**src/rtl/temp_conv_seq.sv**
```systemverilog
// temp_conv_seq: multi-cycle signed fixed-point C<->F converter with a restoring divider
// Ports: clk, rst_n (async active-low); in_valid/in_ready/in_mode/in_temp operand handshake
// (in_mode 0 = C->F, 1 = F->C); out_valid/out_ready/out_temp/out_mode sticky result handshake;
// busy is high outside IDLE.
// Define TEMP_CONV_ROUND_EN to round to nearest (ties away from zero) instead of truncating.
module temp_conv_seq #(
  parameter int W    = 16,
  parameter int FRAC = 4
) (
  input  logic                clk,
  input  logic                rst_n,
  input  logic                in_valid,
  output logic                in_ready,
  input  logic                in_mode,
  input  logic signed [W-1:0] in_temp,
  output logic                out_valid,
  input  logic                out_ready,
  output logic signed [W+1:0] out_temp,
  output logic                out_mode,
  output logic                busy
);
  localparam int N  = W + 4;
  localparam int CW = $clog2(N);
  localparam logic signed [N:0] K = (N+1)'(32 << FRAC);
  typedef enum logic [2:0] {IDLE, PREP, DIV, FIX, DONE} state_t;
  state_t                r_state, w_next;
  logic                  r_mode, r_neg, r_out_valid, r_out_mode;
  logic signed [W-1:0]   r_temp;
  logic        [N-1:0]   r_q;
  logic        [3:0]     r_rem, r_div;
  logic        [CW-1:0]  r_cnt;
  logic signed [W+1:0]   r_out_temp;
  logic signed [N:0]     w_ext, w_sub, w_num;
  logic        [N-1:0]   w_mag;
  logic        [4:0]     w_sh;
  logic                  w_ge;
  logic        [3:0]     w_diff;
  logic        [N:0]     w_qmag;
  logic signed [W+1:0]   w_res;
  assign w_ext  = {{(N+1-W){r_temp[W-1]}}, r_temp};
  assign w_sub  = w_ext - K;
  // x*5 and x*9 as shift-add so the N+1-bit width is kept throughout
  assign w_num  = r_mode ? (w_sub <<< 2) + w_sub : (w_ext <<< 3) + w_ext;
  assign w_mag  = w_num[N] ? N'(-w_num) : w_num[N-1:0];
  assign w_sh   = {r_rem, r_q[N-1]};
  assign w_ge   = w_sh >= {1'b0, r_div};
  // remainder after subtract is below the divisor, so 4 bits of the difference suffice
  assign w_diff = w_sh[3:0] - r_div;
`ifdef TEMP_CONV_ROUND_EN
  assign w_qmag = {1'b0, r_q} + (N+1)'({r_rem, 1'b0} >= {1'b0, r_div});
`else
  assign w_qmag = {1'b0, r_q};
`endif
  assign w_res  = (W+2)'((r_neg ? -$signed(w_qmag) : $signed(w_qmag)) + (r_mode ? '0 : K));
  assign in_ready  = r_state == IDLE;
  assign busy      = r_state != IDLE;
  assign out_valid = r_out_valid;
  assign out_temp  = r_out_temp;
  assign out_mode  = r_out_mode;
  always_ff @(posedge clk or negedge rst_n)
    if (!rst_n) r_state <= IDLE;
    else        r_state <= w_next;
  always_comb begin
    w_next = r_state;
    w_next = r_state == IDLE ? (in_valid ? PREP : IDLE) :
             r_state == PREP ? DIV :
             r_state == DIV  ? (r_cnt == CW'(N-1) ? FIX : DIV) :
             r_state == FIX  ? DONE :
             (r_out_valid && out_ready ? IDLE : DONE);
  end
  always_ff @(posedge clk or negedge rst_n)
    if (!rst_n) begin
      r_mode      <= 1'b0;
      r_temp      <= '0;
      r_neg       <= 1'b0;
      r_q         <= '0;
      r_rem       <= '0;
      r_div       <= '0;
      r_cnt       <= '0;
      r_out_temp  <= '0;
      r_out_mode  <= 1'b0;
      r_out_valid <= 1'b0;
    end else if (r_state == IDLE) begin
      if (in_valid) begin
        r_mode <= in_mode;
        r_temp <= in_temp;
      end
    end else if (r_state == PREP) begin
      r_neg <= w_num[N];
      r_q   <= w_mag;
      r_rem <= '0;
      r_div <= r_mode ? 4'd9 : 4'd5;
      r_cnt <= '0;
    end else if (r_state == DIV) begin
      r_q   <= {r_q[N-2:0], w_ge};
      r_rem <= w_ge ? w_diff : w_sh[3:0];
      r_cnt <= r_cnt + CW'(1);
    end else if (r_state == FIX) begin
      r_out_temp  <= w_res;
      r_out_mode  <= r_mode;
      r_out_valid <= 1'b1;
    end else if (out_ready) begin
      r_out_valid <= 1'b0;
    end
endmodule

```
**config.mk**
```make
export PLATFORM = asap7
export DESIGN_NAME = temp_conv_seq
export DESIGN_NICKNAME = d
export VERILOG_FILES = /design/src/rtl/temp_conv_seq.sv
export SDC_FILE = /design/constraint.sdc
export NUM_CORES = 1
export LEC_CHECK = 0
export ABC_AREA = 1
export BUFFER_PORTS_ARGS = -buffer_cell BUFx2_ASAP7_75t_R
export CORE_MARGIN = 1.5
export CORE_UTILIZATION = 30
export CORNER = TC
export DETAILED_ROUTE_END_ITERATION = 7
export PLACE_DENSITY_LB_ADDON = 0.1
export SYNTH_ARGS = -nofsm -noshare
export SYNTH_HDL_FRONTEND = slang
export SYNTH_SLANG_ARGS = --single-unit
```
**constraint.sdc**
```tcl
# times in ps, capacitances in fF
create_clock -name clk -period 500 [get_ports clk]
set_clock_uncertainty 10 [all_clocks]
set_input_delay 25 -clock clk [delete_from_list [all_inputs] [get_ports clk]]
set_output_delay 25 -clock clk [all_outputs]
set_load 2 [all_outputs]
```
==> flow_summary.toml, run 1 <==
[floorplan]
dieArea_um2 = 464.1
coreArea_um2 = 340.1
dieWidth_um = 21.54
row_count = 68
die-height_um = 21.54
num_io_pins = 43
initial_core_util_pct = 30.34

[grt]
overflow = 0
grt.total_usage_pct = 5.721
grt_pass1_wl_um = 3388
grt_pass1_vias = 6584
grt_max_degree = 47

[place]
dp_hpwl_um = 1681
gp_congestion = 0.5412
numPortBuffers = 42

[finish]
final-seq-area_um2 = 27.67
drive_above_1_share_pct = 29.26
multi_input_area_um2 = 65.23
diodes = 0
utilization_pct = 34.30
fin_nets = 1011
areaGrowthSynthToFinish_pct = 13.06
nFillCells = 1811

[synth]
yosysSeqAreaShare_pct = 26.82
synth_top_flop_cell = "DFFASRHQNx1"
ys_types = 42
synth_top_area_share_pct = 26.82
yosys_warnings = 1
async_flop_share_pct = 100.0
yosys_register_bits = 73
ys_top_cells_by_area = "DFFASRHQNx1 (27%), XOR2x2 (8.1%), NOR2x1 (7.7%)"
avgSynthCellArea_um2 = 0.1237
synth_area_um2 = 103.2
yosysMostFrequentCell = "INVx1"
synth_top_cells_by_count = "INVx1 (119), NOR2x1 (91), AO21x1 (78)"
syn_inst = 834
netlist.top_cell.by_area = "DFFASRHQNx1"

[power_and_ir_drop]
switching_share_pct = 36.96
power.switching_mw = 0.08613
power_frac_comb_pct = 7.0
power.total_mw = 0.2330
pwr-share-clk_pct = 53.4
pwr-share-seq_pct = 39.7
power_density_nw_per_um2 = 1998
total_leakage_power_nw = 109.7
p_int_mw = 0.1468
ir_worst_vdd_v = 0.001780

[route]
drt_pass1_iterations = 2
viasPerCell = 6.159
routed_wl_um = 2101
drt_iter0_markers = 174
drc = 0
ant_nets = 0
routedWlPerCell_um = 1.864
vias = 6941

[worst_setup_path]
setup.worst_path.end_class = "flop"
worstPathMaxFanout = 11
cp.arrival_ps = 513
critPathKind = "reg2reg"
slowest_delay_ps = 70
slowest_stage = "DFFASRHQNx1"
required_ps = 538
path_cells = "BUFx4f, NOR2x1, AOI21x1, FAx1, INVx1, OR3x1, NAND2x1, OR2x2, NAND2x1, OAI21x1, NAND2x1, NAND3x2, NOR2x1, XOR2x2, NOR2x1, OAI22x1"
critPathLaunchType = "flop"

[clock_network]
cts_inserted_buffers = 9
cts_root_buf = "BUFx4"
cts_max_level = 3
clock_sinks = 73
clk_latency_ps = 68
cts_setup_buffers = 0
clk_pin_slew_ps = 29
cts_tree = "built"
cts_buffer_depth = 2

[timing]
min_period_over_period_pct = 94.95
finalCriticalPeriod_ps = 474.8
max_freq_mhz = 2106
finalMaxSlewViolations = 0
rsz0062_at_grt = "no"
finalSetupTns_ps = 0
slew_headroom_pct = 30.61
tightest_slew_ps = 222.0
hold_viol_final = 2
finalSetupViolCount = 0
whs_ps = -3.537

[min_path]
hold_class = "in2async"

[run]
drv_cap = 0

[outcome]
status = "finished with violations"
violations = "negative hold slack"
[cells by family (layout without fill, tap and decap cells)]
| logic type | Yosys count | after routing | synth area share, % |
|---|---|---|---|
| simple gates | 263 | 263 | 25.72 |
| compound gates | 249 | 249 | 25.93 |
| buf+inv | 175 | 260 | 9.907 |
| flops | 73 | 73 | 26.82 |
| xor+xnor | 69 | 69 | 10.78 |
| fa+ha+maj | 4 | 4 | 0.7914 |
| other cells | 1 | 73 | 0.04240 |
[stage by stage]
stage	setup slack, ps	hold slack (ps)	area [µm²]	cells
floorplan	26.87	-6.163	106.3	906
global placement	22.43	47.44	111.9	1073
detailed placement	20.45	48.04	111.9	1073
CTS	18.55	0.1198	116.5	1126
global route	0.7046	1.402	116.6	1127
finish	25.23	-3.537	116.6	1127
[power groups by stage]
stage	registers, mW	clock network, mW	logic, mW
global placement	0.0958	0	0.0114
detailed placement	0.0958	0	0.0114
floorplan	0.0958	0	0.00481
finish	0.0924	0.124	0.0162
global route	0.0923	0.135	0.0175
CTS	0.0924	0.129	0.0162
[final cells by class]
type	instances	area share, %
inverter	134	5.250
tap	136	3.400
sequential	73	23.72
tie	73	2.738
clock inverter	6	0.7000
clock buffer	10	0.9625
timing repair buffer	110	7.300
multi-input combinational	585	55.92
[cells in the final DEF, fill, tap and decap left out, types with 2 or more instances in the layout]
master / count
OR2x2: 4
INVx2: 12
AND3x1: 27
AO21x1: 78
BUFx4f: 2
OA21x2: 26
NOR2x1: 91
DFFASRHQNx1: 73
OAI22x1: 8
AND2x2: 31
NAND3x1: 12
NAND3x2: 3
NOR3x1: 10
TIEHIx1: 73
XOR2x1: 3
NAND2x2: 9
OR4x1: 2
FAx1: 4
AO32x1: 6
INVx5: 2
BUFx3: 28
INVx1: 119
XOR2x2: 52
BUFx4: 9
XNOR2x2: 13
OAI21x1: 64
INVx3: 5
NAND2x1: 58
BUFx2: 80
AOI21x1: 59
AOI22x1: 2
AO22x1: 4
OR3x1: 5
NOR2x2: 8
[worst paths after layout]
| kind | start | cells after the start | slack, ps | endpoint |
|---|---|---|---|---|
| min in group clk | in_valid | 2 | 6 | r_state[0] |
| max in group asynchronous | rst_n | 3 | 348 | r_q[9] |
| hold / removal | rst_n | 2 | -4 | out_temp[3] |
| setup reg to reg | r_temp[2] | 16 | 25 | r_q[12] |
| hold reg to reg | r_rem[3] | 1 | 48 | r_rem[3] |
| setup / recovery | r_temp[2] | 16 | 25 | r_q[12] |
[flip-flops by register name, summed over array words and instances (netlist names)]
name and cells:
r_q 20, out_temp 18, r_state 3, r_temp 16, r_cnt 5, out_mode 1, r_div 3, out_valid 1
r_neg 1, r_mode 1, r_rem 4
[routing by layer]
metal	wire, µm	up-vias	share of wire (%)	track usage, %
M7	0	-	0	0
M6	0	0	0	0
M5	35	0	1.7	1.161
M4	86	29	4.1	1.311
M3	1018	178	48	11.33
M2	961	3849	46	14.00
M1	-	2885	-	-
[what timing repair did]
action / in CTS / in global routing
endpoints found under the hold margin: 64 / 1
hold buffers: 37 / 1
endpoints found under the setup margin: 0 / 3
resized for setup: 0 / 2
[critical path, delay by kind of cell, from the launching register on]
kind / cells / cell delay [ps]
compound gates: 3 / 49
xor+xnor: 1 / 36
fa+ha+maj: 1 / 33
buf+inv: 2 / 57
flops: 1 / 70
simple gates: 9 / 197
Power figures use the tool's default switching activity.
==> run 2, diff against run 1 <==
CTS_BUF_LIST = BUFx4_ASAP7_75t_R BUFx8_ASAP7_75t_R   (was not set)
==> flow_summary.toml, run 2 (synthesis results as in run 1) <==
[timing]
finalCriticalPeriod_ps = 474.8
tightest_slew_ps = 222.0
rsz0062_at_grt = "no"
slew_headroom_pct = 30.61
max_freq_mhz = 2106
finalSetupTns_ps = 0
hold_viol_final = 2
whs_ps = -3.495
finalMaxSlewViolations = 0
finalSetupViolCount = 0
min_period_over_period_pct = 94.95

[min_path]
hold_class = "in2async"

[route]
wl_m2_um = 961
dr_wl_m3_um = 1018
drc = 0
viasPerCell = 6.159
drt_iter0_markers = 174
drt_pass1_iterations = 2
wl_m4_um = 86
ant_nets = 0
vias = 6941
routedWlPerCell_um = 1.864
routed_wl_um = 2101

[run]
drv_cap = 0

[finish]
fin_nets = 1011
design_area_um2 = 116.5
regMostFlops = "r_q"
utilization_pct = 34.26
final_common_cell = "INVx1"
instances_no_fill = 1127
largest_reg_flops = 20
drive_above_1_share_pct = 29.26
areaGrowthSynthToFinish_pct = 12.92
diodes = 0
final_cell_mix = "INVx1 (119), NOR2x1 (91), BUFx2 (80), AO21x1 (78)"

[clock_network]
cts_root_buf = "BUFx4"
cts_tree = "built"
cts_buffer_depth = 2
clock_sinks = 73
clk_pin_slew_ps = 29
cts_max_level = 3
cts_inserted_buffers = 9
clk_latency_ps = 68

[worst_setup_path]
reg2reg_setup_slack_ps = 25
setup.worst_path.end_class = "flop"
critPathLaunchType = "flop"
worst-r2r-cell-count = 16
required_ps = 538
worstPathMaxFanout = 11
critPathKind = "reg2reg"
worstSetupPathDepth = 16
path_cells = "BUFx4f, NOR2x1, AOI21x1, FAx1, INVx1, OR3x1, NAND2x1, OR2x2, NAND2x1, OAI21x1, NAND2x1, NAND3x2, NOR2x1, XOR2x2, NOR2x1, OAI22x1"
slowest_delay_ps = 70
crit_family = "simple AND/OR/NAND/NOR gates"
cp_num_buf_inv = 2
slowest_stage = "DFFASRHQNx1"
cp.arrival_ps = 513

[grt]
grt_pass1_vias = 6584
grt.total_usage_pct = 5.721
grt_max_degree = 47
grt_pass1_wl_um = 3388
overflow = 0

[outcome]
status = "finished with violations"
violations = "negative hold slack"

[floorplan]
coreArea_um2 = 340.1
initial_core_util_pct = 30.34
dieArea_um2 = 464.1
row_count = 68
num_io_pins = 43
die-height_um = 21.54
dieWidth_um = 21.54

[place]
gp_congestion = 0.5412
dp_hpwl_um = 1681
dpl_cell_area_um2 = 111.9
numPortBuffers = 42
dp_cells = 1073

[power_and_ir_drop]
p_int_mw = 0.1390
power.switching_mw = 0.08610
pwr-share-clk_pct = 51.7
total_leakage_power_nw = 109.5
power_frac_comb_pct = 7.2
power_density_nw_per_um2 = 1933
switching_share_pct = 38.24
ir_worst_vdd_v = 0.001472
pwr-share-seq_pct = 41.1
## run 2: stage by stage
stage                     power [mW]  setup slack, ps
after global placement        0.1072            22.43
after CTS                     0.2294            18.55
after floorplan               0.1006            26.87
final                         0.2252            25.23
after detailed placement      0.1072            20.45
after global routing          0.2367           0.7046
## run 2: repair_timing
action	CTS	global route
endpoints found under the setup margin	0	3
hold buffers	37	1
resized for setup	0	2
hold endpoints to repair	64	1
setup buffers	0	0
## run 2: path summary, 6_finish.rpt
check,startpoint,endpoint
worst min-delay path,rst_n,out_temp[3]
worst max register to register,r_temp[2],r_q[12]
worst min register to register,r_rem[3],r_rem[3]
min in group clk,in_valid,r_state[0]
max in group asynchronous,rst_n,r_q[9]
worst max-delay path,r_temp[2],r_q[12]
## run 2: area by class of cell
cell class,instances,area [µm²]
inverters,134,6.124
multi-input cells,585,65.23
fillers,1813,223.6
clock buffers,9,0.9185
clock inverters,7,0.8748
repair buffers,110,8.515
flip-flops and latches,73,27.67
well taps,136,3.966
tie cells,73,3.193
## run 2: per-layer routing
layer	track usage, %	part of all wire [%]
M2	14.00	46
M3	11.33	48
M4	1.311	4.1
M5	1.161	1.7
M6	0	0
M7	0	0
## run 2: power groups by stage
stage	clock network (mW)	logic, mW	registers [mW]
after floorplan	0	0.00481	0.0958
after global placement	0	0.0114	0.0958
after detailed placement	0	0.0114	0.0958
after CTS	0.121	0.0162	0.0924
after global routing	0.127	0.0175	0.0923
final	0.117	0.0162	0.0924
